Note: the PDK is modified. The flow below ran on IHP SG13G2 with a modified .lib file, in which the cells' delays, pin capacitances and power were randomly rescaled. The results are therefore not those of the original IHP SG13G2. The other PDK files (.lef, .gds, wire RC) are unchanged.

[src/rtl/fp32_to_int_pipeline.sv]
// fp32_to_int_pipeline: two-stage binary32 to signed int32 converter with valid/ready stall
module fp32_to_int_pipeline #(
  parameter int ROUND_MODE = 0
) (
  input  logic        clk,
  input  logic        rst,
  input  logic        in_valid,
  output logic        in_ready,
  input  logic [31:0] fp_in,
  output logic        out_valid,
  input  logic        out_ready,
  output logic [31:0] result,
  output logic        Invalid,
  output logic        Overflow,
  output logic        Inexact
);
  localparam logic [1:0] C_NORM = 2'd0;
  localparam logic [1:0] C_ZERO = 2'd1;
  localparam logic [1:0] C_INF  = 2'd2;
  localparam logic [1:0] C_NAN  = 2'd3;
  logic              w_stall;
  logic [7:0]        w_exp;
  logic [22:0]       w_frac;
  logic [1:0]        w_cls;
  logic [23:0]       w_m;
  logic signed [8:0] w_e;
  logic              r1_valid;
  logic              r1_sign;
  logic [1:0]        r1_cls;
  logic [23:0]       r1_m;
  logic signed [8:0] r1_e;
  logic              r_out_valid;
  logic [31:0]       r_result;
  logic              r_inv;
  logic              r_ovf;
  logic              r_inx;
  logic              w_frac_nz;
  logic              w_low;
  logic [5:0]        w_sh;
  logic [2:0]        w_shl;
  logic [47:0]       w_shr;
  logic [23:0]       w_int;
  logic              w_guard;
  logic              w_sticky;
  logic              w_inc;
  logic [31:0]       w_rnd;
  logic [31:0]       w_big;
  logic [31:0]       w_mag;
  logic [31:0]       w_sat;
  logic              w_min;
  logic [31:0]       w_res;
  logic              w_inv;
  logic              w_ovf;
  logic              w_inx;
  assign w_stall   = r_out_valid & ~out_ready;
  assign in_ready  = ~rst | ~w_stall;
  assign out_valid = r_out_valid;
  assign result    = r_result;
  assign Invalid   = r_inv;
  assign Overflow  = r_ovf;
  assign Inexact   = r_inx;
  assign w_exp  = fp_in[30:23];
  assign w_frac = fp_in[22:0];
  assign w_cls  = (w_exp == 8'hff) ? ((|w_frac) ? C_NAN : C_INF) : (w_exp == 8'h00) ? C_ZERO : C_NORM;
  // the hidden bit doubles as the denormal marker, so |m[22:0] is always F!=0
  assign w_m = {|w_exp, w_frac};
  assign w_e = $signed({1'b0, w_exp}) - 9'sd127;
  assign w_frac_nz = |r1_m[22:0];
  assign w_low     = r1_e < -9'sd1;
  assign w_sh      = 6'(9'sd23 - r1_e);
  assign w_shl     = 3'(r1_e - 9'sd23);
  // for -1 <= e <= 22 the upper half is the integer part, bit 23 the guard, the rest sticky
  assign w_shr    = {r1_m, 24'b0} >> w_sh;
  assign w_int    = w_low ? 24'd0 : w_shr[47:24];
  assign w_guard  = w_low ? 1'b0 : w_shr[23];
  assign w_sticky = w_low ? 1'b1 : |w_shr[22:0];
  assign w_inc    = (ROUND_MODE == 0) && w_guard && (w_sticky || w_int[0]);
  assign w_rnd    = {8'b0, w_int} + {31'b0, w_inc};
  assign w_big    = {8'b0, r1_m} << w_shl;
  assign w_mag    = (r1_e >= 9'sd23) ? w_big : w_rnd;
  assign w_sat    = r1_sign ? 32'h8000_0000 : 32'h7fff_ffff;
  assign w_min    = r1_sign && (r1_e == 9'sd31) && !w_frac_nz;
  always_comb begin
    w_res = r1_sign ? -w_mag : w_mag;
    w_inv = 1'b0;
    w_ovf = 1'b0;
    w_inx = (r1_e < 9'sd23) && (w_guard || w_sticky);
    if (r1_cls == C_NAN) begin
      w_res = 32'h8000_0000;
      w_inv = 1'b1;
      w_inx = 1'b0;
    end else if (r1_cls == C_INF) begin
      w_res = w_sat;
      w_inv = 1'b1;
      w_inx = 1'b0;
    end else if (r1_cls == C_ZERO) begin
      w_res = 32'h0;
      w_inx = w_frac_nz;
    end else if (r1_e >= 9'sd31) begin
      w_res = w_min ? 32'h8000_0000 : w_sat;
      w_ovf = !w_min;
      w_inx = 1'b0;
    end
  end
  always_ff @(posedge clk) begin
    if (!rst) begin
      r1_valid    <= 1'b0;
      r_out_valid <= 1'b0;
      r_result    <= '0;
      r_inv       <= 1'b0;
      r_ovf       <= 1'b0;
      r_inx       <= 1'b0;
    end else if (!w_stall) begin
      r1_valid    <= in_valid;
      r1_sign     <= fp_in[31];
      r1_cls      <= w_cls;
      r1_m        <= w_m;
      r1_e        <= w_e;
      r_out_valid <= r1_valid;
      r_result    <= r1_valid ? w_res : '0;
      r_inv       <= r1_valid & w_inv;
      r_ovf       <= r1_valid & w_ovf;
      r_inx       <= r1_valid & w_inx;
    end
  end
endmodule

[config.mk]
export PLATFORM = ihp-sg13g2
export DESIGN_NAME = fp32_to_int_pipeline
export DESIGN_NICKNAME = d
export VERILOG_FILES = /design/src/rtl/fp32_to_int_pipeline.sv
export SDC_FILE = /design/constraint.sdc
export NUM_CORES = 1
export LEC_CHECK = 0
export ABC_AREA = 1
export BUFFER_PORTS_ARGS = -buffer_cell sg13g2_buf_4
export CAP_MARGIN = 20
export CORE_UTILIZATION = 59
export CTS_BUF_LIST = sg13g2_buf_8 sg13g2_buf_16
export DETAILED_ROUTE_END_ITERATION = 12
export LIB_FILES = /design/modified/sg13g2_stdcell_typ_1p20V_25C.lib
export PLACE_DENSITY = 0.8
export SYNTH_ARGS = -nofsm -noshare
export SYNTH_HDL_FRONTEND = slang
export SYNTH_SLANG_ARGS = --single-unit
[constraint.sdc]
create_clock -name clk -period 5.4 [get_ports clk]
set_input_delay 0.27 -clock clk [delete_from_list [all_inputs] [get_ports clk]]
set_output_delay 0.27 -clock clk [all_outputs]
set_load 0.02 [all_outputs]
[ihp-sg13g2_excerpts/config.mk]
# Excerpt of ihp-sg13g2/config.mk
# The design's config.mk overrides what is set with ?=.
export DONT_USE_CELLS += \
sg13g2_lgcp_1 \
sg13g2_sighold \
sg13g2_slgcp_1 \
sg13g2_dfrbp_2
export IO_PLACER_V ?= Metal2
export IO_PLACER_H ?= Metal3
export MIN_ROUTING_LAYER    ?= Metal2
export MAX_ROUTING_LAYER    ?= Metal5
[ihp-sg13g2_excerpts/tech.lef]
# Excerpt of ihp-sg13g2/lef/sg13g2_tech.lef
LAYER Metal2
  TYPE ROUTING ;
  DIRECTION VERTICAL ;
  PITCH 0.48 ;
  WIDTH 0.20 ;
END Metal2
LAYER Metal3
  TYPE ROUTING ;
  DIRECTION HORIZONTAL ;
  PITCH 0.42 ;
  WIDTH 0.20 ;
END Metal3
LAYER Metal4
  TYPE ROUTING ;
  DIRECTION VERTICAL ;
  PITCH 0.48 ;
  WIDTH 0.20 ;
END Metal4
LAYER Metal5
  TYPE ROUTING ;
  DIRECTION HORIZONTAL ;
  PITCH 0.42 ;
  WIDTH 0.20 ;
END Metal5
# Excerpt of ihp-sg13g2/lef/sg13g2_stdcell.lef
SITE CoreSite
  CLASS CORE ;
  SIZE 0.48 BY 3.78 ;
END CoreSite
[ihp-sg13g2_excerpts/setRC.tcl]
# Excerpt of ihp-sg13g2/setRC.tcl
# kohm/um and pF/um, for estimates until the routed wires are extracted.
set_layer_rc -layer Metal2 -resistance 2.53519E-03 -capacitance 1.69121E-04
set_layer_rc -layer Metal3 -resistance 1.54329E-03 -capacitance 1.82832E-04
set_layer_rc -layer Metal4 -resistance 6.31424E-04 -capacitance 1.66454E-04
set_layer_rc -layer Metal5 -resistance 6.84051E-04 -capacitance 8.57431E-05
set_wire_rc -signal -resistance 2.07259E-03 -capacitance 1.73072E-04
set_wire_rc -clock -resistance 2.48603E-03 -capacitance 1.44812E-04
[ihp-sg13g2_excerpts/modified/cells.lib]
/* Modified .lib (not the original IHP SG13G2 values) */
/* An excerpt, not the whole library; the values are the modified ones that the flow read. It holds,
   for a selection of cell families, the type with the most total area after synthesis of run 1.
   Some cells of the worst setup path after layout of run 1 are included. Some of that path's arcs
   have their delay table, with only the index points near the path's slews and loads. Of an arc's
   conditions, only those that set its delay on the path are kept. The other tables are samples, cut
   to their first index points. Other cells, attributes and tables are omitted. */
/* /design/modified/sg13g2_stdcell_typ_1p20V_25C.lib (modified) */
library (sg13g2_stdcell_typ_1p20V_25C) {
  delay_model : table_lookup;
  capacitive_load_unit (1,pf);
  leakage_power_unit : "1pW";
  time_unit : "1ns";
  voltage_unit : "1V";
  input_threshold_pct_fall : 50;
  input_threshold_pct_rise : 50;
  nom_voltage : 1.2;
  output_threshold_pct_fall : 50;
  output_threshold_pct_rise : 50;
  slew_lower_threshold_pct_fall : 20;
  slew_lower_threshold_pct_rise : 20;
  slew_upper_threshold_pct_fall : 80;
  slew_upper_threshold_pct_rise : 80;
  power_lut_template (POWER_7x7ds1) {
    variable_1 : input_transition_time;
    variable_2 : total_output_net_capacitance;
  }
  lu_table_template (TIMING_DELAY_7x7ds1) {
    variable_1 : input_net_transition;
    variable_2 : total_output_net_capacitance;
  }
  power_lut_template (passive_POWER_7x1ds1) {
    variable_1 : input_transition_time;
  }
  cell (sg13g2_a21o_1) {
    area : 12.7008;
    cell_leakage_power : 169.377;
    pin (X) {
      direction : "output";
      function : "((A1*A2)+B1)";
      timing () {
        related_pin : "A1";
        timing_sense : positive_unate;
        timing_type : combinational;
        cell_rise (TIMING_DELAY_7x7ds1) {
          index_1 ("0.0186, 0.0966, 0.174");
          index_2 ("0.001, 0.0234, 0.039");
          values ( \
            "0.0985378, 0.184781, 0.238477", \
            "0.142304, 0.2287, 0.28237", \
            "0.173322, 0.261087, 0.314799" \
          );
        }
      }
    }
    pin (A1) {
      direction : "input";
      capacitance : 0.00342415;
    }
    pin (A2) {
      direction : "input";
      capacitance : 0.00353725;
    }
    pin (B1) {
      direction : "input";
      capacitance : 0.00331585;
    }
  }
  cell (sg13g2_and2_1) {
    area : 9.072;
    cell_leakage_power : 183.021;
    pin (X) {
      direction : "output";
      function : "(A*B)";
      timing () {
        related_pin : "A";
        timing_sense : positive_unate;
        timing_type : combinational;
        cell_rise (TIMING_DELAY_7x7ds1) {
          index_1 ("0.0186, 0.0966");
          index_2 ("0.001, 0.0234, 0.039");
          values ( \
            "0.0948054, 0.193167, 0.255663", \
            "0.140837, 0.24059, 0.302977" \
          );
        }
      }
    }
    pin (A) {
      direction : "input";
      capacitance : 0.00312735;
    }
    pin (B) {
      direction : "input";
      capacitance : 0.00311943;
    }
  }
  cell (sg13g2_buf_1) {
    area : 7.2576;
    cell_leakage_power : 170.991;
    pin (X) {
      direction : "output";
      function : "A";
      timing () {
        related_pin : "A";
        timing_sense : positive_unate;
        timing_type : combinational;
        cell_rise (TIMING_DELAY_7x7ds1) {
          index_1 ("0.0186, 0.0966, 0.174");
          index_2 ("0.0234, 0.039");
          values ( \
            "0.148756, 0.204969", \
            "0.192504, 0.248809", \
            "0.220305, 0.276502" \
          );
        }
      }
    }
    pin (A) {
      direction : "input";
      capacitance : 0.00187861;
    }
  }
  cell (sg13g2_dfrbpq_1) {
    area : 48.9888;
    cell_leakage_power : 602.409;
    pin (Q) {
      direction : "output";
      function : "IQ";
      timing () {
        related_pin : "CLK";
        timing_sense : non_unate;
        timing_type : rising_edge;
        cell_rise (TIMING_DELAY_7x7ds1) {
          index_1 ("0.0186, 0.0966, 0.174");
          index_2 ("0.001, 0.0234");
          values ( \
            "0.196953, 0.279161", \
            "0.244293, 0.327225", \
            "0.276636, 0.359415" \
          );
        }
      }
    }
    pin (CLK) {
      direction : "input";
      capacitance : 0.00254811;
      internal_power () {
        rise_power (passive_POWER_7x1ds1) {
          index_1 ("0.0186, 0.0966");
          values ( \
            "0.00773276, 0.00746235" \
          );
        }
      }
    }
    pin (D) {
      direction : "input";
      capacitance : 0.00130605;
    }
    pin (RESET_B) {
      direction : "input";
      capacitance : 0.00467973;
    }
    ff (IQ,IQN) {
      clear : "RESET_B'";
      clocked_on : "CLK";
      next_state : "D";
    }
  }
  cell (sg13g2_inv_1) {
    area : 5.4432;
    cell_leakage_power : 92.6147;
    pin (Y) {
      direction : "output";
      function : "!(A)";
      timing () {
        related_pin : "A";
        timing_sense : negative_unate;
        timing_type : combinational;
        cell_fall (TIMING_DELAY_7x7ds1) {
          index_1 ("0.0966, 0.174, 0.3294, 0.6408");
          index_2 ("0.001, 0.0234");
          values ( \
            "0.032541, 0.096637", \
            "0.0413336, 0.124554", \
            "0.0524538, 0.166329", \
            "0.0677044, 0.228035" \
          );
        }
      }
      internal_power () {
        related_pin : "A";
        rise_power (POWER_7x7ds1) {
          index_1 ("0.0186, 0.0966");
          index_2 ("0.001, 0.0234, 0.039");
          values ( \
            "0.00127543, 0.00164013, 0.00163511", \
            "0.00127505, 0.00143711, 0.00150151" \
          );
        }
      }
    }
    pin (A) {
      direction : "input";
      capacitance : 0.00344094;
    }
  }
  cell (sg13g2_mux2_1) {
    area : 18.144;
    cell_leakage_power : 283.29;
    pin (X) {
      direction : "output";
      function : "(!S*A0)+(S*A1)";
      timing () {
        related_pin : "A0";
        timing_sense : positive_unate;
        timing_type : combinational;
        cell_rise (TIMING_DELAY_7x7ds1) {
          index_1 ("0.0186, 0.0966");
          index_2 ("0.001, 0.0234, 0.039");
          values ( \
            "0.0863164, 0.163473, 0.211971", \
            "0.125117, 0.202637, 0.251241" \
          );
        }
      }
    }
    pin (A0) {
      direction : "input";
      capacitance : 0.00280836;
    }
    pin (A1) {
      direction : "input";
      capacitance : 0.00291346;
    }
    pin (S) {
      direction : "input";
      capacitance : 0.00510081;
    }
  }
  cell (sg13g2_nand2_1) {
    area : 7.2576;
    cell_leakage_power : 147.867;
    pin (Y) {
      direction : "output";
      function : "!(A*B)";
      timing () {
        related_pin : "A";
        timing_sense : negative_unate;
        timing_type : combinational;
        cell_fall (TIMING_DELAY_7x7ds1) {
          index_1 ("0.0186, 0.0966, 0.174, 0.3294");
          index_2 ("0.001, 0.0234, 0.039");
          values ( \
            "0.0265314, 0.109245, 0.165337", \
            "0.0465795, 0.145727, 0.202556", \
            "0.05788, 0.177054, 0.237767", \
            "0.0733339, 0.226296, 0.297521" \
          );
        }
      }
      internal_power () {
        related_pin : "B";
        rise_power (POWER_7x7ds1) {
          index_1 ("0.0186, 0.0966");
          index_2 ("0.001, 0.0234, 0.039");
          values ( \
            "0.00120843, 0.00129983, 0.00128454", \
            "0.00111393, 0.0012155, 0.00121872" \
          );
        }
      }
    }
    pin (A) {
      direction : "input";
      capacitance : 0.00360741;
    }
    pin (B) {
      direction : "input";
      capacitance : 0.00372265;
    }
  }
  cell (sg13g2_nor2_1) {
    area : 7.2576;
    cell_leakage_power : 78.7773;
    pin (Y) {
      direction : "output";
      function : "!(A+B)";
      timing () {
        related_pin : "B";
        timing_sense : negative_unate;
        timing_type : combinational;
        cell_fall (TIMING_DELAY_7x7ds1) {
          index_1 ("0.0966, 0.174, 0.3294");
          index_2 ("0.001, 0.0234");
          values ( \
            "0.0604751, 0.167693", \
            "0.076361, 0.21582", \
            "0.0964169, 0.287783" \
          );
        }
      }
    }
    pin (A) {
      direction : "input";
      capacitance : 0.00297987;
    }
    pin (B) {
      direction : "input";
      capacitance : 0.00286068;
    }
  }
  cell (sg13g2_o21ai_1) {
    area : 9.072;
    cell_leakage_power : 263.411;
    pin (Y) {
      direction : "output";
      function : "!((A1+A2)*B1)";
      timing () {
        related_pin : "A2";
        timing_sense : negative_unate;
        timing_type : combinational;
        cell_rise (TIMING_DELAY_7x7ds1) {
          index_1 ("0.0186, 0.0966");
          index_2 ("0.001, 0.0234, 0.039");
          values ( \
            "0.0660867, 0.244491, 0.365822", \
            "0.0993241, 0.284751, 0.406479" \
          );
        }
      }
    }
    pin (A1) {
      direction : "input";
      capacitance : 0.00407958;
    }
    pin (A2) {
      direction : "input";
      capacitance : 0.00404213;
    }
    pin (B1) {
      direction : "input";
      capacitance : 0.00388365;
    }
  }
  cell (sg13g2_or2_1) {
    area : 9.072;
    cell_leakage_power : 122.938;
    pin (X) {
      direction : "output";
      function : "(A+B)";
      timing () {
        related_pin : "A";
        timing_sense : positive_unate;
        timing_type : combinational;
        cell_rise (TIMING_DELAY_7x7ds1) {
          index_1 ("0.0186, 0.0966");
          index_2 ("0.001, 0.0234, 0.039");
          values ( \
            "0.0822954, 0.178618, 0.24203", \
            "0.136554, 0.233641, 0.29713" \
          );
        }
      }
    }
    pin (A) {
      direction : "input";
      capacitance : 0.00209844;
    }
    pin (B) {
      direction : "input";
      capacitance : 0.00195255;
    }
  }
  cell (sg13g2_tiehi) {
    area : 7.2576;
    cell_leakage_power : 118.455;
    pin (L_HI) {
      direction : "output";
      function : "1";
    }
  }
  cell (sg13g2_xnor2_1) {
    area : 14.5152;
    cell_leakage_power : 391.482;
    pin (Y) {
      direction : "output";
      function : "!(A^B)";
    }
    pin (A) {
      direction : "input";
      capacitance : 0.00635262;
    }
    pin (B) {
      direction : "input";
      capacitance : 0.00574979;
    }
  }
  cell (sg13g2_xor2_1) {
    area : 14.5152;
    pin (X) {
      direction : "output";
      function : "(A^B)";
      timing () {
        related_pin : "B";
        timing_sense : positive_unate;
        timing_type : combinational;
        when : "!A";
        cell_rise (TIMING_DELAY_7x7ds1) {
          index_1 ("0.0966, 0.174");
          index_2 ("0.001, 0.0234");
          values ( \
            "0.144399, 0.322097", \
            "0.173356, 0.351157" \
          );
        }
      }
    }
    pin (A) {
      direction : "input";
      capacitance : 0.00649216;
    }
    pin (B) {
      direction : "input";
      capacitance : 0.00580324;
    }
  }
}
Results with the modified .lib:
Word-level counts from Yosys, hierarchy flattened
Cells that the tools add are included.
{"block": "totals", "reg_bits": 73, "out_inout_bits": 37}
{"block": "op_classes", "n_addsub": 5, "magnitude_cmp": 4, "n_eq_ne": 5, "n_shift": 2, "mux": 25, "bitwise_logic": 8, "reduce_logical": 14}
{"op": "two-way mux 32 bit", "count": 9}
{"op": "OR reduction 23 bit", "count": 3}
{"op": "right shift 48 x 6 -> 48 bit", "count": 1}
{"op": "negation 32 bit", "count": 1}
{"op": "left shift 24 x 3 -> 32 bit", "count": 1}
{"op": "adder 24 x 1 -> 25 bit", "count": 1}
{"op": "two-way mux 24 bit", "count": 1}
{"op": ">= comparator 9 x 6 -> 1 bit, second input constant", "count": 2}
{"op": "two-way mux 1 bit", "count": 14}
{"op": "equality test 9 x 6 -> 1 bit, second input constant", "count": 1}
{"op": "< comparator 9 x 1 -> 1 bit, second input constant", "count": 1}
{"op": "< comparator 9 x 6 -> 1 bit, second input constant", "count": 1}
{"op": "subtractor 8 x 7 -> 9 bit, second input constant", "count": 1}
{"op": "equality test 8 bit, second input constant", "count": 1}
{"op": "zero test 8 bit", "count": 1}
{"op": "OR reduction 8 bit", "count": 1}
{"op": "subtractor 6 bit, first input constant", "count": 1}
{"op": "AND 1 bit", "count": 4}
{"op": "equality test 2 bit, second input constant", "count": 2}
{"op": "logical AND 1 bit", "count": 4}
{"op": "inverter 1 bit", "count": 3}
{"op": "subtractor 3 x 1 -> 3 bit, second input constant", "count": 1}
{"op": "equality test 2 x 1 -> 1 bit, second input constant", "count": 1}
{"op": "zero test 1 bit", "count": 2}
{"op": "4 further kinds", "count": 5}

Longest topological paths before layout
Gate-level depths: netlist of run 1.
{"block": "logic_depth", "word_depth": 15, "ltp_mapped": 37, "ltp_nobuf": 36}

Least setup slack after synthesis of run 1
Ideal clock, no wire load.
{"block": "synth_path", "path_kind": "flip-flop to flip-flop", "from": "register r1_e[0]", "to": "register r_result[19] (netlist: result[19])", "setup_time_ns": 0.164, "arrival_ns": 3.105, "path_slack_ns": 2.131, "path_stages_with_launch": 32, "path_buffers": 2, "period_less_slack_ns": 3.269, "path_cell_list": "dfrbpq_1 > buf_8 > buf_16 > nand3_1 > inv_4 > nand2b_2 > o21ai_1 > nand2_2 > inv_4 > nand3_1 > nor2_2 > nand4_1 > inv_2 > nand4_1 > inv_2 > nand4_1 > inv_2 > nand2b_1 > nand3_1 > nand2b_1 > inv_1 > nand2_1 > inv_1 > nand4_1 > inv_1 > nand3_1 > nor2_1 > inv_1 > o21ai_1 > xor2_1 > nand2b_1 > nand3_1"}
{"block": "synth_via", "elab_chain_len": 15, "elab_cells_between_ends": 26, "classes_between": "add/sub: 4; order compare: 3; eq/ne: 1; shift: 2; mux: 11; reduce/logical: 5"}
{"item": "start: declaration", "line": "31", "text": "logic signed [8:0] r1_e;"}
{"item": "start signal: assignment", "line": "118", "text": "r1_e <= w_e;"}
{"item": "subtractor 6 bit", "line": "70", "text": "assign w_sh = 6'(9'sd23 - r1_e);"}
{"item": "right shift 48 x 6 -> 48 bit", "line": "73", "text": "assign w_shr = {r1_m, 24'b0} >> w_sh;"}
{"item": "OR reduction 23 bit", "line": "76", "text": "assign w_sticky = w_low ? 1'b1 : |w_shr[22:0];"}
{"item": "two-way mux 1 bit", "line": "76"}
{"item": "logical OR 1 bit", "line": "77", "text": "assign w_inc = (ROUND_MODE == 0) && w_guard && (w_sticky || w_int[0]);"}
{"item": "logical AND 1 bit", "line": "77"}
{"item": "adder 24 x 1 -> 25 bit", "line": "78", "text": "assign w_rnd = {8'b0, w_int} + {31'b0, w_inc};"}
{"item": "two-way mux 32 bit", "line": "80", "text": "assign w_mag = (r1_e >= 9'sd23) ? w_big : w_rnd;"}
{"item": "negation 32 bit", "line": "84", "text": "w_res = r1_sign ? -w_mag : w_mag;"}
{"item": "two-way mux 32 bit", "line": "84"}
{"item": "two-way mux 32 bit (*)", "line": "99", "text": "end else if (r1_e >= 9'sd31) begin"}
{"item": "two-way mux 32 bit (*)", "line": "96", "text": "end else if (r1_cls == C_ZERO) begin"}
{"item": "two-way mux 32 bit (*)", "line": "92", "text": "end else if (r1_cls == C_INF) begin"}
{"item": "two-way mux 32 bit (*)", "line": "88", "text": "if (r1_cls == C_NAN) begin"}
{"item": "two-way mux 32 bit (*)", "line": "120", "text": "r_result <= r1_valid ? w_res : '0;"}
{"item": "end signal: assignment", "line": "120"}
{"item": "end: declaration", "line": "33", "text": "logic [31:0] r_result;"}
Mark *: on every way between the ends. The rest lies on a longest branch, timed or not.
A chain may end at the register's enable or synchronous reset.

Final worst setup path of run 1
{"block": "layout_path", "from": "register r1_e[3]", "to": "register r_result[19] (netlist: result[19])"}
Same word-level chain as after synthesis.

The excerpt's cells in the synthesized netlist of run 1
{"cell_type": "dfrbpq_1", "count": 73, "total_area_um2": 3576.2}
{"cell_type": "nand2_1", "count": 457, "total_area_um2": 3316.7}
{"cell_type": "inv_1", "count": 183, "total_area_um2": 996.1}
{"cell_type": "o21ai_1", "count": 95, "total_area_um2": 861.8}
{"cell_type": "buf_1", "count": 38, "total_area_um2": 275.8}
{"cell_type": "mux2_1", "count": 14, "total_area_um2": 254.0}
{"cell_type": "nor2_1", "count": 15, "total_area_um2": 108.9}
{"cell_type": "a21o_1", "count": 8, "total_area_um2": 101.6}
{"cell_type": "xnor2_1", "count": 5, "total_area_um2": 72.6}
{"cell_type": "xor2_1", "count": 2, "total_area_um2": 29.0}
{"cell_type": "or2_1", "count": 3, "total_area_um2": 27.2}
{"cell_type": "and2_1", "count": 1, "total_area_um2": 9.1}
{"cell_type": "tiehi", "count": 1, "total_area_um2": 7.3}
{"cell_type": "types not in the excerpt (18)", "count": 369, "total_area_um2": 3572.5}
{"cell_type": "total", "count": 1264, "total_area_um2": 13208.8}

Cell delays on the worst setup path of the routed design of run 1
Extracted parasitics: loads include the wires, and delays are computed at the effective capacitance, not at the whole load.
{"block": "layout_path_start", "path_kind": "flip-flop to flip-flop", "launch_clock_arrival_ns": 0.3564}
{"cell_type": "dfrbpq_1", "arc": "CLK->Q", "edge_in_out": "rise->rise", "input_wire_delay_ns": 0.0000, "input_transition_ns": 0.0371, "output_load_pF": 0.0214, "arc_delay_ns": 0.2832, "t_out_ns": 0.6396}
{"cell_type": "buf_1", "arc": "A->X", "edge_in_out": "rise->rise", "input_wire_delay_ns": 0.0001, "input_transition_ns": 0.1185, "output_load_pF": 0.0255, "arc_delay_ns": 0.2079, "t_out_ns": 0.8476}
{"cell_type": "buf_1", "arc": "A->X", "edge_in_out": "rise->rise", "input_wire_delay_ns": 0.0002, "input_transition_ns": 0.1425, "output_load_pF": 0.0265, "arc_delay_ns": 0.2200, "t_out_ns": 1.0678}
{"cell_type": "nor2_1", "arc": "B->Y", "edge_in_out": "rise->fall", "input_wire_delay_ns": 0.0005, "input_transition_ns": 0.1479, "output_load_pF": 0.0227, "arc_delay_ns": 0.1952, "t_out_ns": 1.2635}
{"cell_type": "inv_1", "arc": "A->Y", "edge_in_out": "fall->rise", "input_wire_delay_ns": 0.0002, "input_transition_ns": 0.1670, "output_load_pF": 0.0087, "arc_delay_ns": 0.0706, "t_out_ns": 1.3343}
{"cell_type": "nand2_1", "arc": "A->Y", "edge_in_out": "rise->fall", "input_wire_delay_ns": 0.0000, "input_transition_ns": 0.0555, "output_load_pF": 0.0318, "arc_delay_ns": 0.1565, "t_out_ns": 1.4908}
{"cell_type": "inv_1", "arc": "A->Y", "edge_in_out": "fall->rise", "input_wire_delay_ns": 0.0006, "input_transition_ns": 0.1674, "output_load_pF": 0.0209, "arc_delay_ns": 0.1195, "t_out_ns": 1.6109}
{"cell_type": "buf_1", "arc": "A->X", "edge_in_out": "rise->rise", "input_wire_delay_ns": 0.0001, "input_transition_ns": 0.1026, "output_load_pF": 0.0253, "arc_delay_ns": 0.2013, "t_out_ns": 1.8123}
{"cell_type": "nand2_1", "arc": "A->Y", "edge_in_out": "rise->fall", "input_wire_delay_ns": 0.0004, "input_transition_ns": 0.1412, "output_load_pF": 0.0042, "arc_delay_ns": 0.0690, "t_out_ns": 1.8818}
{"cell_type": "inv_1", "arc": "A->Y", "edge_in_out": "fall->rise", "input_wire_delay_ns": 0.0000, "input_transition_ns": 0.0496, "output_load_pF": 0.0144, "arc_delay_ns": 0.0593, "t_out_ns": 1.9411}
{"cell_type": "nand2_1", "arc": "A->Y", "edge_in_out": "rise->fall", "input_wire_delay_ns": 0.0001, "input_transition_ns": 0.0572, "output_load_pF": 0.0086, "arc_delay_ns": 0.0674, "t_out_ns": 2.0087}
{"cell_type": "inv_1", "arc": "A->Y", "edge_in_out": "fall->rise", "input_wire_delay_ns": 0.0001, "input_transition_ns": 0.0577, "output_load_pF": 0.0393, "arc_delay_ns": 0.1234, "t_out_ns": 2.1321}
{"cell_type": "(+6 left out)"}
{"cell_type": "nand2_1", "arc": "A->Y", "edge_in_out": "fall->rise", "input_wire_delay_ns": 0.0001, "input_transition_ns": 0.1007, "output_load_pF": 0.0043, "arc_delay_ns": 0.0502, "t_out_ns": 3.3431}
{"cell_type": "nand2_1", "arc": "A->Y", "edge_in_out": "rise->fall", "input_wire_delay_ns": 0.0000, "input_transition_ns": 0.0379, "output_load_pF": 0.0043, "arc_delay_ns": 0.0443, "t_out_ns": 3.3874}
{"cell_type": "nand2b_1", "arc": "B->Y", "edge_in_out": "fall->rise", "input_wire_delay_ns": 0.0000, "input_transition_ns": 0.0522, "output_load_pF": 0.0117, "arc_delay_ns": 0.0629, "t_out_ns": 3.4503}
{"cell_type": "nand2_1", "arc": "A->Y", "edge_in_out": "rise->fall", "input_wire_delay_ns": 0.0001, "input_transition_ns": 0.0567, "output_load_pF": 0.0092, "arc_delay_ns": 0.0694, "t_out_ns": 3.5199}
{"cell_type": "nor2_1", "arc": "B->Y", "edge_in_out": "fall->rise", "input_wire_delay_ns": 0.0001, "input_transition_ns": 0.0593, "output_load_pF": 0.0086, "arc_delay_ns": 0.1319, "t_out_ns": 3.6519}
{"cell_type": "nand3_1", "arc": "A->Y", "edge_in_out": "rise->fall", "input_wire_delay_ns": 0.0001, "input_transition_ns": 0.1276, "output_load_pF": 0.0070, "arc_delay_ns": 0.1033, "t_out_ns": 3.7553}
{"cell_type": "nor2_1", "arc": "B->Y", "edge_in_out": "fall->rise", "input_wire_delay_ns": 0.0001, "input_transition_ns": 0.0829, "output_load_pF": 0.0198, "arc_delay_ns": 0.2440, "t_out_ns": 3.9993}
{"cell_type": "inv_1", "arc": "A->Y", "edge_in_out": "rise->fall", "input_wire_delay_ns": 0.0001, "input_transition_ns": 0.2542, "output_load_pF": 0.0139, "arc_delay_ns": 0.1039, "t_out_ns": 4.1034}
{"cell_type": "o21ai_1", "arc": "A2->Y", "edge_in_out": "fall->rise", "input_wire_delay_ns": 0.0001, "input_transition_ns": 0.0787, "output_load_pF": 0.0073, "arc_delay_ns": 0.1435, "t_out_ns": 4.2470}
{"cell_type": "xor2_1", "arc": "B->X", "edge_in_out": "rise->rise", "input_wire_delay_ns": 0.0000, "input_transition_ns": 0.1250, "output_load_pF": 0.0040, "arc_delay_ns": 0.1786, "t_out_ns": 4.4256}
{"cell_type": "nand2b_1", "arc": "A_N->Y", "edge_in_out": "rise->rise", "input_wire_delay_ns": 0.0000, "input_transition_ns": 0.0892, "output_load_pF": 0.0061, "arc_delay_ns": 0.0857, "t_out_ns": 4.5114}
{"cell_type": "nand3_1", "arc": "A->Y", "edge_in_out": "rise->fall", "input_wire_delay_ns": 0.0001, "input_transition_ns": 0.0503, "output_load_pF": 0.0059, "arc_delay_ns": 0.0748, "t_out_ns": 4.5863}
{"block": "layout_capture", "arrival_ns": 4.5863, "required_ns": 5.6038, "path_slack_ns": 1.0174}

Results with the modified .lib:
==> impl_results.md, run 1 <==
- Delay-heaviest family, CP: simple AND/OR/NAND/NOR gates
- Primary FF master, synth: dfrbpq_1
- Avg Vias per Cell: 5.883
- Post-synthesis xor/xnor area fraction: 0.007692
- CTS resizes: 0
- Worst skew pair latency: 0.37 ns
- Complex-gate fraction of the synthesized area: 0.07513
- Row count: 39
- # fillers: 1187
- Setup Buffers After CTS: 0
- Register area share after synthesis: 0.2707
- Failing checks: fanout limit
- Metal4 Track Usage GR: 0.0009220
- Grt ovf: 0
- Setup_tns: 0 ns
- Layout Area Growth over Synthesis: 17.73%
- Max Fclk: 228.2 MHz
- PD cells: 108.8 mW/mm²
- Synth Cell Area: 0.01321 mm²
- Placer Congestion: 0.5465
- Tap cell count: 0
- Vias in the first global route: 8282
- Slew headroom: 0.8348
- CP Max Fanout: 7
- CP Launch Type: flop
- Post-DR wirelength/cell: 21.70 µm
- Fin crit period: 4.383 ns
- Endpoints failing setup: 0
- Largest net degree at the start of global routing: 17
- Max-fanout violation count: 1
- Crit end category: flop
- Initial Utilization: 0.6002
- Setup CP Type: reg2reg
- Dpl cells: 1425
- Unrepaired setup endpoints after global routing: no
- Min-Delay Path Class: in2reg
- DP Wirelength: 26.50 mm
- Status: finished with violations
- Die Ht: 184.6 µm
- Synth area leaders: dfrbpq_1 27%, nand2_1 25%, nand3_1 17%
- CTS max path bufs: 2
- Measured slew at the worst slew-check pin: 0.4143 ns
- Worst hold margin: 0.09958 ns
- Clock transition at path regs: 0.04 ns
- Final WL: 31.45 mm
- WP data arrival: 4.59 ns
- Detail Route Antenna Nets: 0
- Core area: 0.02201 mm²
- Yosys warnings: 1
- Synth top cells by count: 457 x nand2_1, 245 x nand3_1, 183 x inv_1
- Critical path buffers and inverters: 10
- Final hold violations: 0
- Drt first pass iters: 4
- Total of max-cap violations: 0
- Slew Limit Fails: 0
- Full die area: 0.03409 mm²
- Layout Utilization: 0.7067
- GR Layer Usage Metal2: 0.2949
- Post-Syn Instances: 1264
- Post-synthesis cell type count: 31
- Cts bufs inserted: 17
- Finished Layout Cells: 1449
- Synthesized flop and latch total: 73
- Top Usage Layer GRT: Metal2
- Max Clock Skew: 0.01166 ns
- Synth top area share: 0.2707
- Worst path max stage delay: 0.28 ns
- Metal3 usage: 0.2166
- Cell with the most instances after synthesis: nand2_1
- Die width: 184.6 µm
- P_leak: 0.8868 µW
- DR iter-0 viols: 682
- DRC violations left: 0
- Post-synthesis mux area share: 0.01923
- Worst VDD drop: 3410 µV
- # diodes: 0
- Vias: 8524
- Largest family of logic cells by synthesized area: simple AND/OR/NAND/NOR gates
- Clock Tree Root: buf_8
- CTS tree: built
- Tcrit/Tclk final: 0.8116
- Avg Inst Size Synth: 10.45 µm²
- Synth area leader: dfrbpq_1
- # nets final: 1480
- CP max-delay cell: dfrbpq_1
- First-pass GRT wire length: 50.23 mm
- Clk sinks: 73
- Hold_buf cts: 0
- H-tree depth: 4
- Simple-Gate Fraction of Synth Area: 0.5022
- Antenna violations before repair: 0
- Layout cell share with drive strength beyond 1: 0.07177
- CP required: 5.60 ns
- IO Count: 73
- Number of port buffers: 72
- GRT Util Overall: 0.1263
- Total power: 1692 µW
-- final cells by class --
class                   instances  area [µm²]  share of cell area
flip-flops and latches         73        3576              0.2300
tie cells                      73       529.8             0.03407
clock buffers                  17       749.3             0.04819
inverters                     190        1058             0.06802
clock inverters                 7       38.10            0.002450
multi-input cells             938        7982              0.5132
repair buffers                151        1618              0.1041
-- sequential cells by signal, indices dropped and copies added, names as in the netlist, 2 cells and up --
register and count:
r1_m 24, r1_cls 2, result 32, r1_e 9
-- kinds of logic (layout without fill, tap and decap cells) --
logic type	after synthesis	count (layout)
flip-flops	73	73
buffers and inverters	252	365
multiplexers	14	14
AND/OR/NAND/NOR	811	811
other	1	73
AO/OA/AOI/OAI	106	106
XOR/XNOR	7	7
-- routing by layer --
metal   wire length, µm  part of all wire  up-vias
Metal3            15070              0.48      326
Metal4             1726             0.055        8
Metal1                -                 -     4404
Metal2            14580              0.46     3786
Metal5               63            0.0020        -
-- worst register-to-register path: cells and delay by family, from the launching register on --
kind | cells | stage delay [ns]
xor+xnor | 1 | 0.18
simple gates | 17 | 2.16
compound gates | 1 | 0.14
buf+inv | 10 | 1.45
flops | 1 | 0.28
-- power by group --
| group | total (µW) | switching, µW | internal, µW |
|---|---|---|---|
| sequential | 575 | 31.3 | 544 |
| combinational | 677 | 519 | 158 |
| clock | 440 | 169 | 270 |
| total | 1690 | 719 | 972 |
-- worst paths after layout --
kind         startpoint    endpoint  slack, ns  cells past startpoint
min reg2reg  result[31]  result[31]       0.36                      2
min           fp_in[31]     r1_sign        0.1                      3
max reg2reg     r1_e[3]  result[19]       1.02                     29
max             r1_e[3]  result[19]       1.02                     29
-- per-stage QoR --
step / setup slack (ns) / cell area [µm²]
after global routing: 0.6173 / 15550
final: 1.017 / 15550
after floorplan: 2.131 / 13730
after global placement: 1.330 / 14760
after CTS: 1.161 / 15550
after detailed placement: 1.194 / 14760
-- cell usage in the layout (no fill, tap or decap), types with 4 or more instances in the layout --
cell type	count
nand2_1	457
a21o_1	8
nand2b_1	30
nand3_1	245
o21ai_1	95
tiehi	73
xnor2_1	5
nand3b_1	4
mux2_1	14
inv_2	4
nor4_1	10
buf_16	16
buf_4	72
dfrbpq_1	73
buf_1	79
nand4_1	37
nor2_1	15
inv_1	190
Note: power is estimated with default switching activity, not from simulation.
==> run 2: changes to the inputs <==
- CORE_UTILIZATION: 59 -> 56
- PLACE_DENSITY: 0.8 -> 0.79
- clock period: 5.4 -> 3.6 ns (I/O delays scaled with it)
Results with the modified .lib:
==> run 2 against run 1 <==
Compared with the run above:
- the run still ends with fanout limit unresolved
- combinational power grew 60%
- register-to-register slack lost 0.89 ns
- routed wire length grew 2.4%
- fmax grew 26%
- power grew 54%
- core utilization grew 0.51 points
- design area grew 6.0%
- global-route usage shrank 0.59 points
- sequential share of layout area shrank 1.3 points
- count of clock-buffer cells in the layout is the same
- setup slack lost 0.89 ns
- via count grew 2.7%
- critical endpoint is now result[25]
- highest routed layer unchanged
==> impl_results.md, run 2 (synthesized netlist as in run 1, its figures left out) <==
- P_leak: 0.9243 µW
- Setup CP Type: reg2reg
- Full die area: 0.03556 mm²
- Dpl cells: 1467
- # nets final: 1553
- Unrepaired setup endpoints after global routing: yes
- Initial Utilization: 0.5705
- First-pass GRT wire length: 51.07 mm
- Avg Vias per Cell: 5.749
- Vias in the first global route: 8495
- Crit end category: flop
- PD cells: 157.8 mW/mm²
- Grt ovf: 0
- # diodes: 0
- Detail Route Antenna Nets: 0
- Total of max-cap violations: 0
- Slew headroom: 0.8791
- Die Ht: 188.6 µm
- Measured slew at the worst slew-check pin: 0.3031 ns
- Slew Limit Fails: 0
- WP data arrival: 3.69 ns
- Layout Utilization: 0.7118
- Die width: 188.6 µm
- Fin crit period: 3.474 ns
- Post-DR wirelength/cell: 21.15 µm
- Most frequent cells in the layout: 426 x nand2_1, 245 x nand3_1, 188 x inv_1, 122 x buf_1, 95 x o21ai_1
- Tap cell count: 0
- Failing checks: fanout limit
- Placer Congestion: 0.5489
- Number of port buffers: 72
- GRT Util Overall: 0.1204
- Finished Layout Cells: 1522
- Tcrit/Tclk final: 0.9649
- Cts bufs inserted: 17
- Status: finished with violations
- Clk sinks: 73
- Worst path max stage delay: 0.30 ns
- Final WL: 32.19 mm
- Largest net degree at the start of global routing: 17
- DR iter-0 viols: 682
- CP max-delay cell: dfrbpq_2
- Clock transition at path regs: 0.04 ns
- Max Clock Skew: 0.01518 ns
- DP Wirelength: 26.24 mm
- Vias: 8750
- Clock Tree Root: buf_8
- Row count: 40
- Layout Area Growth over Synthesis: 24.75%
- Number of flip-flops under the largest register name: 32
- Worst VDD drop: 16800 µV
- Endpoints failing setup: 0
- H-tree depth: 4
- Drt first pass iters: 5
- DRC violations left: 0
- CP Launch Type: flop
- Max-fanout violation count: 1
- Commonest non-fill, non-tap cell in the layout: nand2_1
- Antenna violations before repair: 0
- CTS max path bufs: 2
- Worst skew pair latency: 0.37 ns
- CP required: 3.81 ns
- Layout cell share with drive strength beyond 1: 0.1124
- Min-Delay Path Class: in2reg
- CTS tree: built
- Max Fclk: 287.9 MHz
- Core area: 0.02315 mm²
- Final hold violations: 0
- CP Max Fanout: 7
- IO Count: 73
-- run 2: cell types whose count changed in the layout (fill, tap and decap cells not counted), moves of 5 or more --
| cell | change |
|---|---|
| buf_8 | +8 |
| buf_1 | +43 |
| nor2_1 | -5 |
| buf_2 | +13 |
| nand2_1 | -31 |
| nand2_2 | +31 |
| nor2_2 | +5 |
-- run 2: repair_timing --
action | 4_1_cts | 5_1_grt
gates resized for setup | 0 | 75
hold endpoints to repair | 4 | 0
setup endpoints to repair | 0 | 14
hold buffers | 4 | 0
setup buffers | 0 | 27
-- run 2: power by group --
group | total [µW] | internal (µW) | switching, µW
clock network | 657 | 405 | 251
registers | 868 | 817 | 50.6
logic | 1080 | 277 | 798
-- run 2: stage by stage --
stage | hold slack (ns) | setup slack (ns) | cell area (µm²) | setup TNS [ns] | total power, µW
6_report | 0.03512 | 0.1265 | 16480 | 0 | 2600
5_1_grt | 0.01999 | -0.1749 | 16480 | -1.125 | 2777
4_1_cts | 0.01332 | 0.002730 | 15940 | 0 | 2537
3_5_place_dp | 0.3630 | 0.03606 | 15090 | 0 | 1864
3_3_place_gp | 0.3502 | 0.1430 | 15090 | 0 | 1852
2_1_floorplan | 0.2779 | 0.3306 | 13730 | 0 | 1592
-- run 2: worst max-delay path: cells and delay by family, from the launching register on --
family	cells	cell delay, ns
AND/OR/NAND/NOR	25	2.28
flip-flops	1	0.30
buffers and inverters	9	0.76
-- run 2: path summary, 6_finish.rpt --
check / startpoint / to / slack (ns) / cells after the start
hold / removal: fp_in[23] / r1_e[0] / 0.04 / 2
setup / recovery: r1_e[0] / result[25] / 0.13 / 34
setup reg to reg: r1_e[0] / result[25] / 0.13 / 34
hold reg to reg: Inexact / Inexact / 0.37 / 2
-- run 2: final cells by class --
cell class / instances / area [µm²]
tie: 73 / 529.8
timing repair buffer: 224 / 2406
inverter: 190 / 1061
fill: 1245 / 6673
clock buffer: 17 / 749.3
sequential: 73 / 3582
multi-input combinational: 938 / 8112
clock inverter: 7 / 38.10
-- run 2: per-layer routing --
layer | routed length, µm | GRT usage | vias to the layer above
Metal5 | 77 | 0 | -
Metal4 | 2072 | 0.003266 | 13
Metal3 | 14800 | 0.1999 | 351
Metal2 | 15250 | 0.2882 | 3837
Metal1 | - | - | 4549
